==> src/rtl/kb_scan_sequencer.sv <==
// PS/2 keyboard receiver: line synchronizer, 11-bit frame checker, E0/F0 prefix folding,
// shift/caps tracking and a small event FIFO with a valid/ready handshake.
module kb_scan_sequencer #(
    parameter int SYNC_STAGES = 2,
    parameter int TIMEOUT_CYC = 50000,
    parameter int FIFO_DEPTH  = 4
) (
    input  logic       clk,
    input  logic       rst_n,
    input  logic       ps2_clk,
    input  logic       ps2_data,
    output logic [7:0] code_o,
    output logic       brk_o,
    output logic       ext_o,
    output logic       code_valid,
    input  logic       code_ready,
    output logic       shift_o,
    output logic       caps_o,
    output logic       err_o,
    output logic       ovf_o,
    input  logic       ovf_clr
);

    localparam int AW = $clog2(FIFO_DEPTH);
    localparam int TW = $clog2(TIMEOUT_CYC);
    localparam logic [TW-1:0] TO_LAST = TW'(TIMEOUT_CYC - 1);
    localparam logic [7:0] CODE_EXT   = 8'hE0;
    localparam logic [7:0] CODE_BRK   = 8'hF0;
    localparam logic [7:0] CODE_LSHFT = 8'h12;
    localparam logic [7:0] CODE_RSHFT = 8'h59;
    localparam logic [7:0] CODE_CAPS  = 8'h58;

    typedef enum logic [1:0] {S_IDLE, S_DATA, S_PARITY, S_STOP} state_t;

    typedef struct packed {
        logic       ext;
        logic       brk;
        logic [7:0] code;
    } event_t;

    // ---------------- synchronizer and falling-edge strobe ----------------
    logic [SYNC_STAGES-1:0] clk_sync, data_sync;
    logic                   clk_prev, strobe, bit_in;

    // Sync flops reset high: an idle PS/2 line is high, so no false edge on release.
    always_ff @(posedge clk or negedge rst_n) begin
        if (!rst_n) begin
            clk_sync  <= '1;
            data_sync <= '1;
            clk_prev  <= 1'b1;
            strobe    <= 1'b0;
            bit_in    <= 1'b1;
        end else begin
            // NOTE: non-blocking assignments here let every flop sample the pre-edge value;
            // blocking ones would collapse the synchronizer chain into a single stage.
            clk_sync  <= {clk_sync[SYNC_STAGES-2:0], ps2_clk};
            data_sync <= {data_sync[SYNC_STAGES-2:0], ps2_data};
            clk_prev  <= clk_sync[SYNC_STAGES-1];
            strobe    <= clk_prev & ~clk_sync[SYNC_STAGES-1];
            bit_in    <= data_sync[SYNC_STAGES-1];
        end
    end

    // ---------------- frame FSM, decode and modifiers ----------------
    state_t        state;
    logic [7:0]    shreg;
    logic [2:0]    bit_cnt;
    logic          par_bit;
    logic [TW-1:0] to_cnt;
    logic          ext_pend, brk_pend;
    logic          lshift, rshift;

    logic   frame_done, frame_good, timeout_hit, push, pop, full, wr_en;
    event_t ev_in, head;

    logic [AW:0]   count;
    logic [AW-1:0] wr_ptr, rd_ptr;

    always_comb begin
        // NOTE: every always_comb output gets a default first so no path leaves it
        // unassigned, which would otherwise infer a latch.
        frame_done  = 1'b0;
        frame_good  = 1'b0;
        timeout_hit = 1'b0;
        push        = 1'b0;
        ev_in       = '{ext: ext_pend, brk: brk_pend, code: shreg};
        if (strobe && state == S_STOP) begin
            frame_done = 1'b1;
            frame_good = (^{shreg, par_bit}) && bit_in;
        end
        if (state != S_IDLE && !strobe && to_cnt == TO_LAST)
            timeout_hit = 1'b1;
        if (frame_good && shreg != CODE_EXT && shreg != CODE_BRK)
            push = 1'b1;
    end

    assign pop   = code_valid && code_ready;
    assign full  = (count == (AW+1)'(FIFO_DEPTH));
    assign wr_en = push && (!full || pop);

    always_ff @(posedge clk or negedge rst_n) begin
        if (!rst_n) begin
            state    <= S_IDLE;
            shreg    <= '0;
            bit_cnt  <= '0;
            par_bit  <= 1'b0;
            to_cnt   <= '0;
            ext_pend <= 1'b0;
            brk_pend <= 1'b0;
            lshift   <= 1'b0;
            rshift   <= 1'b0;
            caps_o   <= 1'b0;
            err_o    <= 1'b0;
        end else begin
            err_o <= (frame_done && !frame_good) || timeout_hit;

            if (state == S_IDLE || strobe || timeout_hit)
                to_cnt <= '0;
            else
                to_cnt <= to_cnt + TW'(1);

            // A timeout drops the partial byte but keeps any pending prefixes.
            if (timeout_hit) begin
                state <= S_IDLE;
            end else if (strobe) begin
                case (state)
                    S_IDLE: begin
                        if (!bit_in) begin
                            state   <= S_DATA;
                            bit_cnt <= '0;
                        end
                    end
                    S_DATA: begin
                        shreg   <= {bit_in, shreg[7:1]};
                        bit_cnt <= bit_cnt + 3'd1;
                        if (bit_cnt == 3'd7)
                            state <= S_PARITY;
                    end
                    S_PARITY: begin
                        par_bit <= bit_in;
                        state   <= S_STOP;
                    end
                    S_STOP: begin
                        state <= S_IDLE;
                        if (frame_good) begin
                            if (shreg == CODE_EXT) begin
                                ext_pend <= 1'b1;
                            end else if (shreg == CODE_BRK) begin
                                brk_pend <= 1'b1;
                            end else begin
                                ext_pend <= 1'b0;
                                brk_pend <= 1'b0;
                                if (!ext_pend) begin
                                    if (shreg == CODE_LSHFT) lshift <= !brk_pend;
                                    if (shreg == CODE_RSHFT) rshift <= !brk_pend;
                                    if (shreg == CODE_CAPS && !brk_pend) caps_o <= !caps_o;
                                end
                            end
                        end
                    end
                    default: state <= S_IDLE;
                endcase
            end
        end
    end

    assign shift_o = lshift | rshift;

    // ---------------- event FIFO ----------------
    event_t mem [FIFO_DEPTH];

    // NOTE: the storage array has no reset; only pointers and count need a known
    // state, and the outputs are gated by code_valid so stale entries never show.
    always_ff @(posedge clk) begin
        if (wr_en)
            mem[wr_ptr] <= ev_in;
    end

    always_ff @(posedge clk or negedge rst_n) begin
        if (!rst_n) begin
            wr_ptr <= '0;
            rd_ptr <= '0;
            count  <= '0;
            ovf_o  <= 1'b0;
        end else begin
            if (wr_en) wr_ptr <= wr_ptr + AW'(1);
            if (pop)   rd_ptr <= rd_ptr + AW'(1);
            case ({wr_en, pop})
                2'b10:   count <= count + (AW+1)'(1);
                2'b01:   count <= count - (AW+1)'(1);
                default: count <= count;
            endcase
            // Set beats clear when a drop and ovf_clr coincide.
            if (push && !wr_en)
                ovf_o <= 1'b1;
            else if (ovf_clr)
                ovf_o <= 1'b0;
        end
    end

    assign head       = mem[rd_ptr];
    assign code_valid = (count != '0);
    assign code_o     = code_valid ? head.code : 8'h00;
    assign brk_o      = code_valid & head.brk;
    assign ext_o      = code_valid & head.ext;

endmodule

==> config.mk <==
export PLATFORM = asap7
export DESIGN_NAME = kb_scan_sequencer
export DESIGN_NICKNAME = d
export VERILOG_FILES = /design/src/rtl/kb_scan_sequencer.sv
export SDC_FILE = /design/constraint.sdc
export NUM_CORES = 1
export LEC_CHECK = 0
export ABC_CLOCK_PERIOD_IN_PS = 420
export BUFFER_PORTS_ARGS = -buffer_cell BUFx2_ASAP7_75t_R
export CELL_PAD_IN_SITES_DETAIL_PLACEMENT = 1
export CELL_PAD_IN_SITES_GLOBAL_PLACEMENT = 1
export CORE_MARGIN = 1
export CORE_UTILIZATION = 43
export CORNER = TC
export CTS_BUF_LIST = BUFx2_ASAP7_75t_R BUFx4_ASAP7_75t_R BUFx8_ASAP7_75t_R
export DETAILED_ROUTE_END_ITERATION = 10
export GPL_ROUTABILITY_DRIVEN = 1
export PLACE_DENSITY_LB_ADDON = 0.1
export SYNTH_ARGS = -nofsm -noshare
export SYNTH_HDL_FRONTEND = slang
export SYNTH_SLANG_ARGS = --single-unit
==> constraint.sdc <==
# times in ps, capacitances in fF
create_clock -name clk -period 420 [get_ports clk]
set_input_delay 63 -clock clk [delete_from_list [all_inputs] [get_ports clk]]
set_output_delay 63 -clock clk [all_outputs]
set_load 5 [all_outputs]
==> results of run 1 <==
## registers in the layout, indices dropped and copies added (netlist names), 2 cells and up
register,cells
count,3
wr_ptr,2
shreg,8
state,2
rd_ptr,2
clk_sync,2
bit_cnt,3
mem,40
to_cnt,16
data_sync,2
## cells in the final DEF, fill, tap and decap left out, types with 3 or more instances in the layout
master,Yosys,final
XNOR2x2,14,14
BUFx4,0,9
BUFx3,5,14
OA21x2,46,46
OR2x2,6,6
NAND2x1,62,62
AND5x1,7,7
AND3x1,17,17
OR3x1,14,14
DFFASRHQNx1,51,51
NOR2x1,9,9
OAI21x1,6,6
AOI21x1,20,20
DFFHQNx1,40,40
INVx1,50,50
TIEHIx1,1,51
AND2x2,28,28
AO21x1,10,10
BUFx2,21,25
AND4x1,7,7
OA211x2,20,20
XNOR2x1,3,3
## worst max-delay path by stage
stage	slack, ps	endpoint	startpoint
global placement	65	to_cnt[15]$_DFF_PN0_	to_cnt[0]$_DFF_PN0_
global route	31	code_o[0]	rd_ptr[0]$_DFFE_PN0P_
finish	40	code_o[3]	rd_ptr[0]$_DFFE_PN0P_
detailed placement	59	to_cnt[15]$_DFF_PN0_	to_cnt[0]$_DFF_PN0_
CTS	44	code_o[3]	rd_ptr[0]$_DFFE_PN0P_
floorplan	79	to_cnt[15]$_DFF_PN0_	to_cnt[0]$_DFF_PN0_
## synthesized netlist by cell type (2+ instances only)
library cell / count
NAND2x1: 62
DFFASRHQNx1: 51
INVx1: 50
OA21x2: 46
DFFHQNx1: 40
AND2x2: 28
BUFx2: 21
AOI21x1: 20
OA211x2: 20
AND3x1: 17
OR3x1: 14
XNOR2x2: 14
AO21x1: 10
NOR2x1: 9
AND4x1: 7
AND5x1: 7
OAI21x1: 6
OR2x2: 6
BUFx3: 5
XNOR2x1: 3
AND5x2: 2
AOI211x1: 2
OR2x6: 2
OR4x1: 2
OR4x2: 2
XOR2x2: 2
## power by group through the flow
stage	Clock, uW	Sequential (uW)	Combinational (uW)
2_1_floorplan	0	326	438
3_3_place_gp	0	338	467
3_5_place_dp	0	340	470
4_1_cts	145	331	471
5_1_grt	152	334	489
6_report	141	330	466
## worst max-delay path, stage by stage (launching register included)
cell and delay (ps):
DFFASRHQNx1 60, BUFx3 60, NAND2x1 16, OA211x2 40
OA21x2 25, BUFx2 27
## routing by layer
metal  GRT usage (%)  up-vias
M7                 0        -
M6                 0        0
M5              2.26        0
M4              1.47       24
M3              15.5      122
M2              15.6     2351
M1                 -     1601
## through the flow
stage	cells	total power [uW]	instance area [um^2]	hold WS, ps	setup slack, ps
2_1_floorplan	508	764	67.8	36.3	79.3
3_3_place_gp	605	806	71.0	47.8	64.8
3_5_place_dp	605	809	71.0	48.3	59.4
4_1_cts	624	946	72.8	8.85	43.8
5_1_grt	624	974	72.8	5.59	30.7
6_report	624	937	72.8	11.2	40.2
## repair_timing
item,in CTS,in global routing
hold endpoints to repair,3,0
hold buffers,3,0
gates resized for setup,0,0
## layout make-up
| type | instances | area, um^2 |
|---|---|---|
| Fill cell | 990 | 76.8 |
| Clock inverter | 4 | 0.306 |
| Multi-Input combinational cell | 288 | 30.1 |
| Inverter | 50 | 2.19 |
| Sequential cell | 91 | 31.0 |
| Tie cell | 51 | 2.23 |
| Tap cell | 90 | 2.62 |
| Clock buffer | 12 | 1.24 |
| Timing Repair Buffer | 38 | 3.05 |
## logic make-up after synthesis
logic type             after synthesis  synth area share, %
AND/OR/NAND/NOR                    161                 23.2
XOR/XNOR                            19                 4.71
AO/OA/AOI/OAI                      108                 18.0
flip-flops                          91                 47.3
buffers and inverters               78                 6.73
other                                1               0.0667
==> metrics.cfg, run 1 <==
[run_status]
outcome = completed

[die]
coreArea_um2 = 150
io_pins = 21
rows = 45
dieArea_um2 = 206
die_w_um = 14.4
die_y_um = 14.4
start_util_pct = 43.8

[setup_path]
worst_setup_path_end_kind = output port
required_ps = 357
regToRegEndpoint = to_cnt[15]$_DFF_PN0_
cp.arrival_ps = 317
critPathLaunchType = flop
crit_fanout = 42
r2r_setup_slack_ps = 61
worstSetupPathType = flop to output port
ff2ff_path_depth = 7
r2r_start = to_cnt[0]$_DFF_PN0_

[hold_path]
worstHoldPathType = primary input to flop
whs_endpoint = clk_sync[0]$_DFF_PN1_
hp-start = ps2_clk
hold_depth = 2

[clock_network]
clk_pin_slew_ps = 28
cts_buffer_depth = 2
cts_root_buf = BUFx4
post-cts-setup-buffer-count = 0
cts-buffers-inserted = 9
cts_tree = built
cts_sinks = 91
insertion_delay_ps = 66
htreeDepth = 3

[synth]
ys_async_sr_fraction_pct = 56.0
netlist_area_um2 = 65.6
ys.flop_type = DFFASRHQNx1
syn_avg_cell_area_um2 = 0.143
synth_top_area_share_pct = 29.5
ys_warn_count = 1
syn_inst = 458
synth.area.top_cells = DFFASRHQNx1 (29%), DFFHQNx1 (18%), NAND2x1 (8.3%)
yosysTopAreaCell = DFFASRHQNx1
yosysSeqAreaShare_pct = 47.3
ys_ff_latch = 91
yosysUniqueCellTypes = 36

[power_and_ir_drop]
switching_power_uw = 394
power_leakage_uw = 0.0579
power.density_mw_per_mm2 = 12900
p_seq_share_pct = 35.2
power_frac_comb_pct = 49.7
p_int_uw = 543
p_sw_share_pct = 42.1
ir_drop_v = 0.00456
clkPwrFrac_pct = 15.1

[timing]
tightest_slew_ps = 208
setup_tns_ps = 0
slew_viol_final = 0
setup_viol = 0
min_period_ps = 380
skew_ps = 4.59
max_slew_margin_pct = 34.9
hold_violations = 0
rsz0062_at_grt = false
fin_crit_sh_pct = 90.4
max_freq_ghz = 2.63

[route]
route.vias.total = 4098
firstDrtPassIters = 3
route.top_layer_used = M5
drc = 0
wl_m4_um = 42
detail_route.wl_per_cell_um = 1.88
initialDrtViolationCount = 118
wl_um = 1170
vias_per_cell = 6.57
ant_nets = 0
wl_m3_um = 618
wl_m2_um = 488

[global_route]
grt_pass1_wl_um = 1890
grt_max_degree = 43
globalRouteTotalUtil_pct = 7.19
grt.overflow.total = 0
grt_pass1_vias = 3876

[finish]
drive_gt1_share_pct = 33.1
antennaDiodeCount = 0
area_growth_pct = 10.9
nNetsFinal = 535
finish.utilization_pct = 48.6

[flow_run]
drv_cap = 0

[placed_design]
port_buffers = 20
place_congestion = 0.547
dp_hpwl_um = 850

(Power assumes the default switching activity.)
==> run 2: changes to the inputs <==
- SETUP_SLACK_MARGIN: not set -> 50.0
==> run 2 against run 1 <==
  * Sequential share of layout area decreased by 0.068 points
  * Clock skew down 0.076 ps
  * Setup slack gained 16 ps
  * Die area unchanged
  * Fmax grew 4.5%
  * Core utilization up 0.078 points
  * Critical path type unchanged
==> metrics.cfg, run 2 (synthesis gave the netlist of run 1 again) <==
[run_status]
outcome = completed

[clock_network]
cts-buffers-inserted = 9  ; unchanged
cts_sinks = 91  ; unchanged
cts_root_buf = BUFx4
htreeDepth = 3  ; unchanged
insertion_delay_ps = 66  ; about the same
cts_buffer_depth = 2  ; unchanged
clk_pin_slew_ps = 27  ; about the same
cts_tree = built

[finish]
area_growth_pct = 11.1
top_register = mem
largestRegisters = mem x40, to_cnt x16, shreg x8
final_common_cell = NAND2x1
final_cell_mix = NAND2x1 (62), DFFASRHQNx1 (51), TIEHIx1 (51)
antennaDiodeCount = 0  ; unchanged
largest_reg_flops = 40  ; unchanged
fillerInstances = 989  ; -0.10%
drive_gt1_share_pct = 33.3  ; +0.12 points
nNetsFinal = 536  ; +0.19%
finish.utilization_pct = 48.7  ; +0.078 points

[setup_path]
worst_setup_path_end_kind = output port
regToRegEndpoint = to_cnt[15]$_DFF_PN0_
cp_cell_sequence = BUFx5, OA211x2, OA21x2, BUFx2
critPathLaunchType = flop
r2r_start = to_cnt[0]$_DFF_PN0_
required_ps = 357  ; about the same
slowest_stage = DFFASRHQNx1
r2r_setup_slack_ps = 60  ; about the same
crit_buf_inv = 2  ; unchanged
cp_top_family = compound AO/OA/AOI/OAI gates
crit_fanout = 42  ; unchanged
cpPeakStageDelay_ps = 61  ; about the same
cp.arrival_ps = 301  ; -16 ps
worstSetupPathType = flop to output port
ff2ff_path_depth = 7  ; unchanged
startpoint = rd_ptr[0]$_DFFE_PN0P_

[timing]
rsz0062_at_grt = false
fin_crit_sh_pct = 86.6  ; -3.9 points
max_freq_ghz = 2.75  ; +4.5%
tightest_slew_ps = 207  ; -1.01 ps
max_slew_margin_pct = 35.2  ; +0.32 points
setup_viol = 0  ; unchanged
setup_tns_ps = 0  ; unchanged
hold_violations = 0  ; unchanged
slew_viol_final = 0  ; unchanged
min_period_ps = 364  ; -16.3 ps
skew_ps = 4.51  ; -0.0762 ps

[global_route]
grt_max_degree = 43  ; unchanged
grt.overflow.total = 0  ; unchanged
grt_pass1_wl_um = 1890  ; unchanged
grt_pass1_vias = 3876  ; unchanged
globalRouteTotalUtil_pct = 7.19  ; unchanged

[hold_path]
worstHoldPathType = primary input to flop
hold_depth = 2  ; unchanged
hp-start = ps2_clk
whs_endpoint = clk_sync[0]$_DFF_PN1_

[power_and_ir_drop]
power.density_mw_per_mm2 = 12900  ; +0.20%
ir_drop_v = 0.00458  ; +0.36%
power_leakage_uw = 0.0581  ; +0.34%

[route]
wl_um = 1180  ; +0.17%
firstDrtPassIters = 3  ; unchanged
route.vias.total = 4093  ; -0.12%
vias_per_cell = 6.55  ; -0.28%
ant_nets = 0  ; unchanged
initialDrtViolationCount = 93  ; -21%
drc = 0  ; unchanged
detail_route.wl_per_cell_um = 1.88  ; about the same

[die]
rows = 45  ; unchanged
die_w_um = 14.4  ; unchanged
die_y_um = 14.4  ; unchanged
start_util_pct = 43.8  ; unchanged
dieArea_um2 = 206  ; unchanged
coreArea_um2 = 150  ; unchanged
io_pins = 21  ; unchanged

[flow_run]
drv_cap = 0  ; unchanged

[placed_design]
port_buffers = 20  ; unchanged
dp_hpwl_um = 850  ; unchanged
place_congestion = 0.547  ; unchanged

## run 2: cell count changes in the layout (fill, tap and decap cells not counted)
cell / before / now
BUFx5: 0 / 1
## run 2: metal layers
| layer | routed length, um | GRT usage [%] | share of wire (%) |
|---|---|---|---|
| M7 | 0 | 0 | 0 |
| M5 | 24 | 2.26 | 2.0 |
| M2 | 492 | 15.6 | 42 |
| M4 | 38 | 1.47 | 3.2 |
| M3 | 620 | 15.5 | 53 |
| M6 | 0 | 0 | 0 |
## run 2: worst max-delay path by stage
stage	endpoint	slack (ps)	cells after the start
after floorplan	to_cnt[15]$_DFF_PN0_	79	7
after global placement	to_cnt[15]$_DFF_PN0_	65	7
after detailed placement	to_cnt[15]$_DFF_PN0_	59	7
after CTS	code_o[3]	50	5
after global routing	code_o[3]	50	4
final	code_o[3]	56	4
## run 2: where the power goes
part	total, uW	internal, uW	leakage (uW)	switching [uW]
combinational	470	203	0.0394	267
clock	142	55.3	0.00178	86.3
sequential	329	287	0.0169	41.9
total	941	545	0.0581	395
## run 2: area by class of cell
cell class	instances	area (um^2)	area share, %
clock buffers	12	1.24	1.70
clock inverters	4	0.306	0.420
inverters	50	2.19	3.00
multi-input cells	288	30.1	41.3
flip-flops and latches	91	31.0	42.5
well taps	90	2.62	3.60
tie cells	51	2.23	3.06
repair buffers	39	3.16	4.34
## run 2: per-stage QoR
step           power, uW  hold slack [ps]  std cells  area [um^2]  setup slack [ps]
2_1_floorplan        764             36.3        508         67.8              79.3
3_3_place_gp         806             47.8        605         71.0              64.8
3_5_place_dp         809             48.3        605         71.0              59.4
4_1_cts              947             8.85        624         72.8              50.4
5_1_grt              977             5.59        625         72.9              50.5
6_report             941             11.3        625         72.9              56.4
## run 2: repair_timing
| action | in CTS | in global routing |
|---|---|---|
| setup buffers | 0 | 1 |
| setup endpoints to repair | 8 | 9 |
| gates resized for setup | 1 | 2 |
| endpoints found under the hold margin | 3 | 0 |
| hold buffers | 3 | 0 |
| pin swaps | 0 | 0 |
==> run 3: changes to the inputs <==
- ABC_CLOCK_PERIOD_IN_PS: 420 -> 460
- clock period: 420 -> 460 ps (I/O delays scaled with it)
==> run 3 against run 2 <==
  * Setup slack better by 22 ps
  * Combinational power is 11% lower
  * Sequential cell count stayed put
  * Clock skew is 0.068 ps lower
  * Total power is 7.9% lower
  * Count of clock-buffer cells in the layout is 1 higher
  * Clock power is 3% lower
  * Final cell count is 0.64% lower
  * Die area stayed put
  * Largest cell class unchanged
  * Largest power group unchanged
==> metrics.cfg, run 3 (synthesis gave the netlist of run 1 again) <==
[run_status]
outcome = completed

[die]
die_w_um = 14.4  ; unchanged
rows = 45  ; unchanged
start_util_pct = 43.8  ; unchanged
io_pins = 21  ; unchanged
die_y_um = 14.4  ; unchanged
coreArea_um2 = 150  ; unchanged
dieArea_um2 = 206  ; unchanged

[route]
initialDrtViolationCount = 105  ; +13%
wl_m2_um = 472  ; -4.1%
wl_m3_um = 629  ; +1.5%
wl_m4_um = 42  ; +11%
detail_route.wl_per_cell_um = 1.88  ; +0.13%
drc = 0  ; unchanged
wl_um = 1170  ; -0.51%
ant_nets = 0  ; unchanged
firstDrtPassIters = 4  ; +1
vias_per_cell = 6.50  ; -0.76%
route.vias.total = 4036  ; -1.4%

[setup_path]
worst_setup_path_end_kind = output port
critPathLaunchType = flop
crit_fanout = 42  ; unchanged
worstSetupPathType = flop to output port
cp.arrival_ps = 312  ; +12 ps
required_ps = 391  ; +34 ps

[global_route]
grt_pass1_vias = 3922  ; +1.2%
grt_pass1_wl_um = 1970  ; +4.6%
grt.overflow.total = 0  ; unchanged
grt_max_degree = 43  ; unchanged
globalRouteTotalUtil_pct = 7.40  ; +0.21 points

[finish]
top_register = mem
drive_gt1_share_pct = 33.0  ; -0.31 points
multi_input_area_um2 = 30.3  ; +0.58%
largestRegisters = mem x40, to_cnt x16, shreg x8
final_common_cell = NAND2x1
final-seq-area_um2 = 31.0  ; unchanged
nNetsFinal = 532  ; -0.75%
stdcell_area_um2 = 72.9  ; about the same
antennaDiodeCount = 0  ; unchanged
area_growth_pct = 11.1  ; about the same
final_cell_mix = NAND2x1 (62), DFFASRHQNx1 (51), TIEHIx1 (51)
fillerInstances = 981  ; -0.81%
largest_reg_flops = 40  ; unchanged

[timing]
slew_viol_final = 0  ; unchanged
skew_ps = 4.44  ; -0.0684 ps
setup_ws_ps = 78.6  ; +22.2 ps
hold_violations = 0  ; unchanged
max_slew_margin_pct = 55.6  ; +20 points
tightest_slew_ps = 142  ; -65.4 ps
setup_viol = 0  ; unchanged
fin_crit_sh_pct = 82.9
rsz0062_at_grt = false
setup_tns_ps = 0  ; unchanged
max_freq_ghz = 2.62
min_period_ps = 381

[clock_network]
htreeDepth = 3  ; unchanged
cts_tree = built
cts_sinks = 91  ; unchanged
clk_pin_slew_ps = 27  ; about the same
cts-buffers-inserted = 9  ; unchanged
cts_buffer_depth = 2  ; unchanged
insertion_delay_ps = 65  ; about the same
cts_root_buf = BUFx4

[power_and_ir_drop]
fin_total_pwr_uw = 866  ; -7.9%
power.density_mw_per_mm2 = 11900  ; -7.8%
ir_drop_v = 0.00335  ; -27%
power_leakage_uw = 0.0580  ; -0.32%

[hold_path]
worstHoldPathType = primary input to flop

[flow_run]
drv_cap = 0  ; unchanged

[placed_design]
place_congestion = 0.540  ; -1.3%
dp_hpwl_um = 843  ; -0.82%
port_buffers = 20  ; unchanged
place_area_um2 = 70.6  ; -0.62%
dp_slack_ps = 65.9  ; +6.49 ps

[run 3: changes by cell type in the layout (fill, tap and decap cells not counted)]
| cell | previous run | this run |
|---|---|---|
| INVx2 | 1 | 0 |
| BUFx8 | 1 | 2 |
| BUFx5 | 1 | 0 |
| AND5x2 | 2 | 3 |
| AND5x1 | 7 | 6 |
| INVx5 | 1 | 0 |
| INVx3 | 2 | 0 |
| BUFx2 | 25 | 23 |
| BUFx3 | 14 | 12 |
| BUFx4 | 9 | 10 |
| INVx4 | 0 | 3 |
[run 3: final timing paths]
path                                   startpoint                      to  slack, ps  cells after the start
hold reg to reg            data_sync[0]$_DFF_PN1_  data_sync[1]$_DFF_PN1_         46                      1
hold / removal                            ovf_clr       ovf_o$_DFFE_PN0P_          8                      2
setup / recovery            rd_ptr[0]$_DFFE_PN0P_               code_o[1]         79                      5
min in group asynchronous                   rst_n      caps_o$_DFFE_PN0P_         12                      1
max in group asynchronous                   rst_n    shreg[6]$_DFFE_PN0P_        338                      2
setup reg to reg             shreg[3]$_DFFE_PN0P_     mem[0][1]$_DFFE_PP_         80                      7
[run 3: report_power, final]
group / switching [uW] / internal [uW] / total [uW]
sequential: 48.3 / 262 / 310
combinational: 237 / 181 / 418
clock: 79.5 / 58.8 / 138
[run 3: final cells by class]
| cell class | count | share of cell area, % |
|---|---|---|
| tie cells | 51 | 3.06 |
| inverters | 50 | 3.00 |
| clock inverters | 3 | 0.360 |
| repair buffers | 35 | 3.84 |
| multi-input cells | 288 | 41.6 |
| flip-flops and latches | 91 | 42.5 |
| well taps | 90 | 3.60 |
| clock buffers | 13 | 1.98 |
[run 3: metal layers]
| metal | global-route usage, % | up-vias | part of all wire, % |
|---|---|---|---|
| M7 | 0 | - | 0 |
| M6 | 0 | 0 | 0 |
| M5 | 2.42 | 0 | 2.1 |
| M4 | 1.56 | 23 | 3.6 |
| M3 | 15.6 | 110 | 54 |
| M2 | 16.3 | 2307 | 40 |
| M1 | - | 1596 | - |
[run 3: metrics by stage]
step	instances	utilization, %	hold slack, ps
global placement	600	47.2	47.3
floorplan	508	-	42.3
detailed placement	600	47.2	47.8
finish	621	48.7	8.19
global route	621	48.7	3.30
CTS	618	48.4	4.94
[run 3: timing repair]
item	CTS	global route
hold buffers	2	0
endpoints found under the hold margin	2	0
setup buffers	0	3
endpoints found under the setup margin	0	9
gates resized for setup	0	1
[run 3: critical path: stages (launching register included)]
cell,delay [ps]
DFFASRHQNx1,58
BUFx3,57
NAND2x1,17
OA211x2,42
OA21x2,25
BUFx2,27
